==> src/rtl/cpu_ctl_seq.sv <==
// cpu_ctl_seq: 8-step fetch/execute sequencer with registered datapath strobes for the 8-bit RISC CPU.
module cpu_ctl_seq (
  input  logic       clk,
  input  logic       rst,
  input  logic       ena,
  input  logic [2:0] opcode,
  input  logic       zero,
  output logic       inc_pc,
  output logic       load_acc,
  output logic       load_pc,
  output logic       rd,
  output logic       wr,
  output logic       load_ir,
  output logic       datactl_ena,
  output logic       halt,
  output logic [2:0] state
);
  localparam logic [2:0] OP_HLT = 3'd0;
  localparam logic [2:0] OP_SKZ = 3'd1;
  localparam logic [2:0] OP_ADD = 3'd2;
  localparam logic [2:0] OP_AND = 3'd3;
  localparam logic [2:0] OP_XOR = 3'd4;
  localparam logic [2:0] OP_LDA = 3'd5;
  localparam logic [2:0] OP_STO = 3'd6;
  localparam logic [2:0] OP_JMP = 3'd7;
  typedef enum logic [2:0] {S0, S1, S2, S3, S4, S5, S6, S7} state_t;
  state_t     cur, nxt;
  logic       run, run_n, halted, halted_n, act;
  logic [2:0] op_q, op_n;
  logic       alu, skz, sto, jmp;
  logic       inc_pc_n, load_acc_n, load_pc_n, rd_n, wr_n, load_ir_n, dctl_n;
  // run marks an instruction in flight; while clear, the first enabled edge enters S0 rather than advancing
  always_comb begin
    nxt      = cur;
    run_n    = run;
    halted_n = halted;
    op_n     = op_q;
    act      = ena && !halted;
    if (halted) nxt = S3;
    else if (!ena) begin
      nxt   = S0;
      run_n = 1'b0;
    end else begin
      nxt   = run ? state_t'(cur + 3'd1) : S0;
      run_n = 1'b1;
    end
    if (act && nxt == S3) begin
      op_n     = opcode;
      halted_n = opcode == OP_HLT;
    end
    alu        = op_n inside {OP_ADD, OP_AND, OP_XOR, OP_LDA};
    skz        = op_n == OP_SKZ;
    sto        = op_n == OP_STO;
    jmp        = op_n == OP_JMP;
    inc_pc_n   = act && (nxt inside {S0, S1, S3} || (nxt == S5 && (jmp || (skz && zero))) || (nxt == S7 && skz && zero));
    rd_n       = act && (nxt inside {S0, S1} || (alu && nxt inside {S4, S5, S6}));
    load_ir_n  = act && nxt inside {S0, S1};
    load_acc_n = act && alu && nxt == S5;
    load_pc_n  = act && jmp && nxt inside {S4, S5};
    wr_n       = act && sto && nxt == S5;
    dctl_n     = act && sto && nxt inside {S4, S5, S6};
  end
  always_ff @(posedge clk or negedge rst) begin
    if (!rst) begin
      cur         <= S0;
      run         <= 1'b0;
      halted      <= 1'b0;
      op_q        <= 3'd0;
      inc_pc      <= 1'b0;
      load_acc    <= 1'b0;
      load_pc     <= 1'b0;
      rd          <= 1'b0;
      wr          <= 1'b0;
      load_ir     <= 1'b0;
      datactl_ena <= 1'b0;
      halt        <= 1'b0;
    end else begin
      cur         <= nxt;
      run         <= run_n;
      halted      <= halted_n;
      op_q        <= op_n;
      inc_pc      <= inc_pc_n;
      load_acc    <= load_acc_n;
      load_pc     <= load_pc_n;
      rd          <= rd_n;
      wr          <= wr_n;
      load_ir     <= load_ir_n;
      datactl_ena <= dctl_n;
      halt        <= halted_n;
    end
  end
  assign state = cur;
endmodule
==> config.mk <==
export PLATFORM = asap7
export DESIGN_NAME = cpu_ctl_seq
export DESIGN_NICKNAME = d
export VERILOG_FILES = /design/src/rtl/cpu_ctl_seq.sv
export SDC_FILE = /design/constraint.sdc
export NUM_CORES = 1
export LEC_CHECK = 0
export BUFFER_PORTS_ARGS = -buffer_cell BUFx2_ASAP7_75t_R
export CORE_MARGIN = 3
export CORE_UTILIZATION = 58
export CORNER = TC
export CTS_CLUSTER_SIZE = 20
export DETAILED_ROUTE_END_ITERATION = 8
export PLACE_DENSITY = 0.8
export SKIP_CTS_REPAIR_TIMING = 1
export SLEW_MARGIN = 20
export SYNTH_ARGS = -nofsm -noshare
export SYNTH_HDL_FRONTEND = slang
export SYNTH_SLANG_ARGS = --single-unit
==> constraint.sdc <==
# times in ps, capacitances in fF
create_clock -name clk -period 560 [get_ports clk]
set_input_delay 28 -clock clk [delete_from_list [all_inputs] [get_ports clk]]
set_output_delay 28 -clock clk [all_outputs]
set_load 1 [all_outputs]
==> reports/metrics.csv, run 1 <==
metric,value,unit
status,"complete, but fails checks",
violated checks,hold timing,
Detailed Route WL,230,um
filler cell count,92,
Yosys warning total,1,
Ports,18,
max-cap violation count,0,
DRT antenna net count,0,
Pleak,11.6,nW
CP Capture Type,register,
total chip power,0.0405,mW
number of synthesized register bits,15,
Final setup viols,0,
die width,10.6,um
DRC,0,
first-pass GRT wire length,375,um
Post-Place Setup Slack,270,ps
clk root buf,BUFx2,
CTS tree,built,
CP peak stage delay,97,ps
worst slew pin tran,88.1,ps
Final Cell Area,14.8,um^2
data arrival time of the worst path,336,ps
Mapped Cells,85,
skew final,4.17,ps
Setup TNS,0,ps
grt peak-use layer,M3,
H-Tree Level Count,1,
Pwr Density,2730,nW/um^2
maximum vdd drop,1160,uV
clock sinks,15,
reg2reg setup slack,261,ps
RSZ-0062 raised after global routing,false,
Crit path max-delay family,simple AND/OR/NAND/NOR gates,
Hold WS,-0.0184,ps
Area Overhead vs Synth,22.7,%
fin crit share,0.534,
area occupied by multi-input gates,5.16,um^2
GP Congestion,0.521,
fin nets,126,
Crit Path Max Fanout,10,
post-DP HPWL,195,um
HP Class,input pin to async pin,
fraction of registers with async set/reset,1.00,
All-Layer GR Usage,0.0266,
FP Rows,15,
GRT Residual Overflow,0,
Vias/cell,5.45,
Clock transition at path regs,27,ps
total number of vias,806,
M2 global-route usage,0.0510,
share of cells above drive strength 1,0.364,
Fmax,3340,MHz
Buf/Inv on CP,1,
Setup WS post-layout,261,ps
largest net degree at the start of global routing,16,
FF+latch area,5.69,um^2
DIE HEIGHT,10.6,um
vias in the first global route,749,
Netlist Area Pre-Place,12.1,um^2
Initial Util,0.664,
Critical Path RT,597,ps
final hold violation count,1,
fin. max-slew vios,0,
"Avg Cell Area, Syn",0.142,um^2
1st-iter DRT viols,18,
ant diodes,0,
Period minus WS final,299,ps
Core Region,18.2,um^2
CTS Buf Count,3,
Die Area,111,um^2
crit path max-delay cell type,DFFASRHQNx1,
count of cell types in the netlist,26,
top_reg_cell synth,DFFASRHQNx1,
M3 Usage GRT,0.0514,
"Seq/Total Area, Yosys",0.472,
CP Cell Sequence,INVx3 > OR5x1 > AND4x1 > OA221x2 > AO221x2,
WL per Instance,1.55,um
type of the worst setup path,register to register,
First-pass DRT Iterations,2,
startpoint types,register,
GR Util M4,0.0177,
Max Buffers Root-to-Sink,2,
placed instance area,14.4,um^2
IO buf count,17,
Clock Latency Late Sink,43,ps
Slew HR,0.725,
## worst reg2reg max path, stage by stage, from the launching register on
cell         delay, ps
DFFASRHQNx1         97
INVx3               20
OR5x1               71
AND4x1              34
OA221x2             36
AO221x2             35
## cell usage after synthesis (all sizes together) (2+ instances only)
| cell type | n | area (um^2) |
|---|---|---|
| AND2 | 7 | 0.612 |
| AND4 | 4 | 0.423 |
| AND5 | 2 | 0.233 |
| AO21 | 5 | 0.437 |
| BUF | 3 | 0.350 |
| DFFASRHQN | 15 | 5.69 |
| INV | 18 | 0.816 |
| NAND2 | 6 | 0.525 |
| NOR2 | 2 | 0.175 |
| OA21 | 6 | 0.612 |
| OR3 | 4 | 0.350 |
| OR5 | 2 | 0.233 |
| XOR2 | 2 | 0.321 |
## layout by cell type, fill, tap and decap left out, drive strengths merged
master     netlist  final
AND2             7      7
TIEHI            1     15
AND5             2      2
OA21             6      6
XNOR2            1      1
AND3             1      1
NAND2            6      6
AOI21            1      1
XOR2             2      2
OR4              1      1
OR5              2      2
INV             18     18
NOR3             1      1
BUF              3     22
OR3              4      4
DFFASRHQN       15     15
NOR2             2      2
AND4             4      4
OA31             1      1
OA221            1      1
AO21             5      5
AO221            1      1
## layout make-up
class / instances / share of cell area
Multi-Input combinational cell: 48 / 0.349
Clock buffer: 4 / 0.0197
Tap cell: 30 / 0.0591
Timing Repair Buffer: 18 / 0.0887
Tie cell: 15 / 0.0443
Inverter: 18 / 0.0552
Sequential cell: 15 / 0.384
## logic make-up (layout without fill, tap and decap cells)
logic type / after synthesis / count (layout) / synth area share
xor gates and xnor gates: 3 / 3 / 0.0399
other: 1 / 15 / 0.00363
buffers and inverters: 21 / 40 / 0.0967
AOI/OAI and AO/OA: 15 / 15 / 0.148
DFF: 15 / 15 / 0.472
and+or+nand+nor: 30 / 30 / 0.241
## power breakdown
part,total (mW),internal [mW],switching (mW)
Combinational,0.00330,0.00101,0.00229
Sequential,0.0202,0.0202,0
Clock,0.0170,0.00726,0.00970
Total,0.0405,0.0285,0.0120
## sequential cells by signal (all words and copies together), names as in the netlist
| register | count |
|---|---|
| datactl_ena | 1 |
| load_ir | 1 |
| load_pc | 1 |
| inc_pc | 1 |
| op_q | 3 |
| run | 1 |
| load_acc | 1 |
| wr | 1 |
| halted | 1 |
| rd | 1 |
| state | 3 |
## routing by layer
metal,share of wire,wire [um]
M7,0,0
M6,0,0
M4,0.14,32
M5,0.030,7
M2,0.36,82
M3,0.47,108
## through the flow
| step | util | std cells |
|---|---|---|
| 6_report | 0.815 | 148 |
| 5_1_grt | 0.815 | 148 |
| 4_1_cts | 0.811 | 147 |
| 3_5_place_dp | 0.795 | 143 |
| 3_3_place_gp | 0.795 | 143 |
| 2_1_floorplan | - | 99 |
## worst paths after layout
kind | startpoint | end | depth (start not counted)
setup / recovery | halted | inc_pc | 5
hold / removal | rst | load_pc | 2
setup reg to reg | halted | inc_pc | 5
hold reg to reg | op_q[0] | op_q[0] | 2
max in group asynchronous | rst | op_q[0] | 2
min in group clk | opcode[0] | halted | 3
Power figures use the tool's default switching activity.
==> inputs of run 2 (changes only) <==
Settings changed: CORE_UTILIZATION 58 to 54, PLACE_DENSITY 0.8 to 0.75.
Clock period 560 ps to 294 ps, I/O delays scaled along.
==> run 2 against run 1 <==
Clock-buffer cell count did not move. Combinational power rose by 120%. Critical endpoint unchanged. The run now ends clean. First-iteration DRC count shrank 28%. Worst hold slack gained 1.6 ps. Register-to-register slack lost 240 ps.
==> reports/metrics.csv, run 2 (synthesized netlist as in run 1, its figures left out) <==
metric,value,unit,change
status,"finished, final reports clean",,
most frequent cells in the layout,"BUFx2, INVx1, DFFASRHQNx1, TIEHIx1, AND2x2",,
Max Buffers Root-to-Sink,2,,unchanged
Hold WS,1.54,ps,+1.55 ps
All-Layer GR Usage,0.0245,,-0.00212
Slew HR,0.783,,+0.0586
Period minus WS final,273,ps,-26.4 ps
first-pass GRT wire length,357,um,-4.8%
Post-Place Setup Slack,23.9,ps,-246 ps
worst slew pin tran,69.4,ps,-18.7 ps
Pleak,13.0,nW,+11%
data arrival time of the worst path,302,ps,-35 ps
fin crit share,0.927,,+0.393
Die Area,115,um^2,+3.2%
1st-iter DRT viols,13,,-5
Final Cell Area,15.7,um^2,+6.0%
total chip power,0.0900,mW,+120%
IO buf count,17,,unchanged
GP Congestion,0.535,,+2.7%
Pwr Density,5740,nW/um^2,+110%
"commonest non-fill, non-tap cell in the layout",BUFx2,,
maximum vdd drop,2380,uV,+100%
worst reg2reg startpoint,state[0],,
CP Capture Point,inc_pc,,
WL per Instance,1.48,um,-4.9%
First-pass DRT Iterations,2,,unchanged
Reg2Reg Depth,5,,unchanged
fin nets,135,,+7.1%
Vias/cell,5.36,,-1.5%
placed cell count,148,,+3.5%
Crit Path Max Fanout,7,,-3
Critical Path RT,323,ps,-274 ps
DIE HEIGHT,10.7,um,+1.6%
Setup WS post-layout,21.4,ps,-240 ps
GRT Residual Overflow,0,,unchanged
total number of vias,853,,+5.8%
Final setup viols,0,,unchanged
Reg power frac,0.427,,-0.072
CTS tree,built,,
Detailed Route WL,235,um,+2.2%
largest net degree at the start of global routing,16,,unchanged
ant diodes,0,,unchanged
Setup TNS,0,ps,unchanged
clk root buf,BUFx2,,
HP Class,input pin to async pin,,
CP Capture Type,register,,
CTS Buf Count,3,,unchanged
Logic pwr share,0.082,,about the same
fin. max-slew vios,0,,unchanged
"Cell Count, Final, Fillers Out",159,,+7.4%
RSZ-0062 raised after global routing,false,,
post-DP HPWL,200,um,+2.4%
Core Region,20.3,um^2,+12%
internal power,0.0659,mW,+130%
Clock Latency Late Sink,43,ps,about the same
Initial Util,0.594,,-0.0701
FP Rows,16,,+1
worst r2r dst,inc_pc,,
final core utilization,0.773,,-0.0423
type of the worst setup path,register to register,,
Net Sw Frac,0.268,,-0.0286
startpoint types,register,,
Area Overhead vs Synth,30.1,%,
clock sinks,15,,unchanged
placed instance area,14.8,um^2,+2.2%
H-Tree Level Count,1,,unchanged
Psw,0.0241,mW,+100%
DRT antenna net count,0,,unchanged
filler cell count,96,,+4.3%
DRC,0,,unchanged
final hold violation count,0,,-1
skew final,3.42,ps,-0.752 ps
die width,10.7,um,+1.6%
CP startpoint,state[0],,
Ports,18,,unchanged
reg2reg setup slack,21,ps,-240 ps
Fmax,3670,MHz,+9.7%
Clk pwr share,0.491,,+0.072
max-cap violation count,0,,unchanged
vias in the first global route,764,,+2.0%
Clock transition at path regs,28,ps,about the same
share of cells above drive strength 1,0.409,,+0.0450
-- run 2: cell types whose count changed in the layout (fill, tap and decap cells not counted) --
cell / previous run / this run
BUFx3: 0 / 3
BUFx2: 22 / 27
BUFx10: 0 / 1
-- run 2: worst min-delay path by stage --
stage | startpoint | slack (ps) | to
6_report | rst | 2 | load_acc
5_1_grt | rst | 3 | wr
4_1_cts | rst | -29 | load_acc
3_5_place_dp | rst | 23 | load_acc
3_3_place_gp | rst | 23 | wr
2_1_floorplan | rst | -6 | datactl_ena
-- run 2: per-layer routing --
layer / share of wire / track usage / routed length, um / up-vias
M1: - / - / - / 349
M2: 0.38 / 0.0500 / 90 / 460
M3: 0.45 / 0.0454 / 106 / 33
M4: 0.12 / 0.0157 / 28 / 11
M5: 0.043 / 0.00898 / 10 / 0
M6: 0 / 0 / 0 / 0
M7: 0 / 0 / 0 / -
-- run 2: power by group through the flow --
stage	sequential, mW	clock [mW]	combinational [mW]
final	0.0384	0.0442	0.00739
after global routing	0.0384	0.0458	0.00787
after CTS	0.0384	0.0441	0.00601
after detailed placement	0.0398	0	0.00600
after global placement	0.0398	0	0.00598
after floorplan	0.0398	0	0.00246
-- run 2: final cells by class --
cell class | count | area, um^2 | area share
Sequential cell | 15 | 5.69 | 0.362
Multi-Input combinational cell | 48 | 5.16 | 0.329
Timing Repair Buffer | 27 | 2.01 | 0.128
Tap cell | 32 | 0.933 | 0.0595
Inverter | 18 | 0.816 | 0.0520
Tie cell | 15 | 0.656 | 0.0418
Clock buffer | 4 | 0.423 | 0.0270
-- run 2: worst max-delay path, cell delays in order (launching register included) --
cell and delay, ps:
DFFASRHQNx1 88, AND2x2 32, AND5x1 54, AND4x1 35, AO21x1 20, AO221x2 28
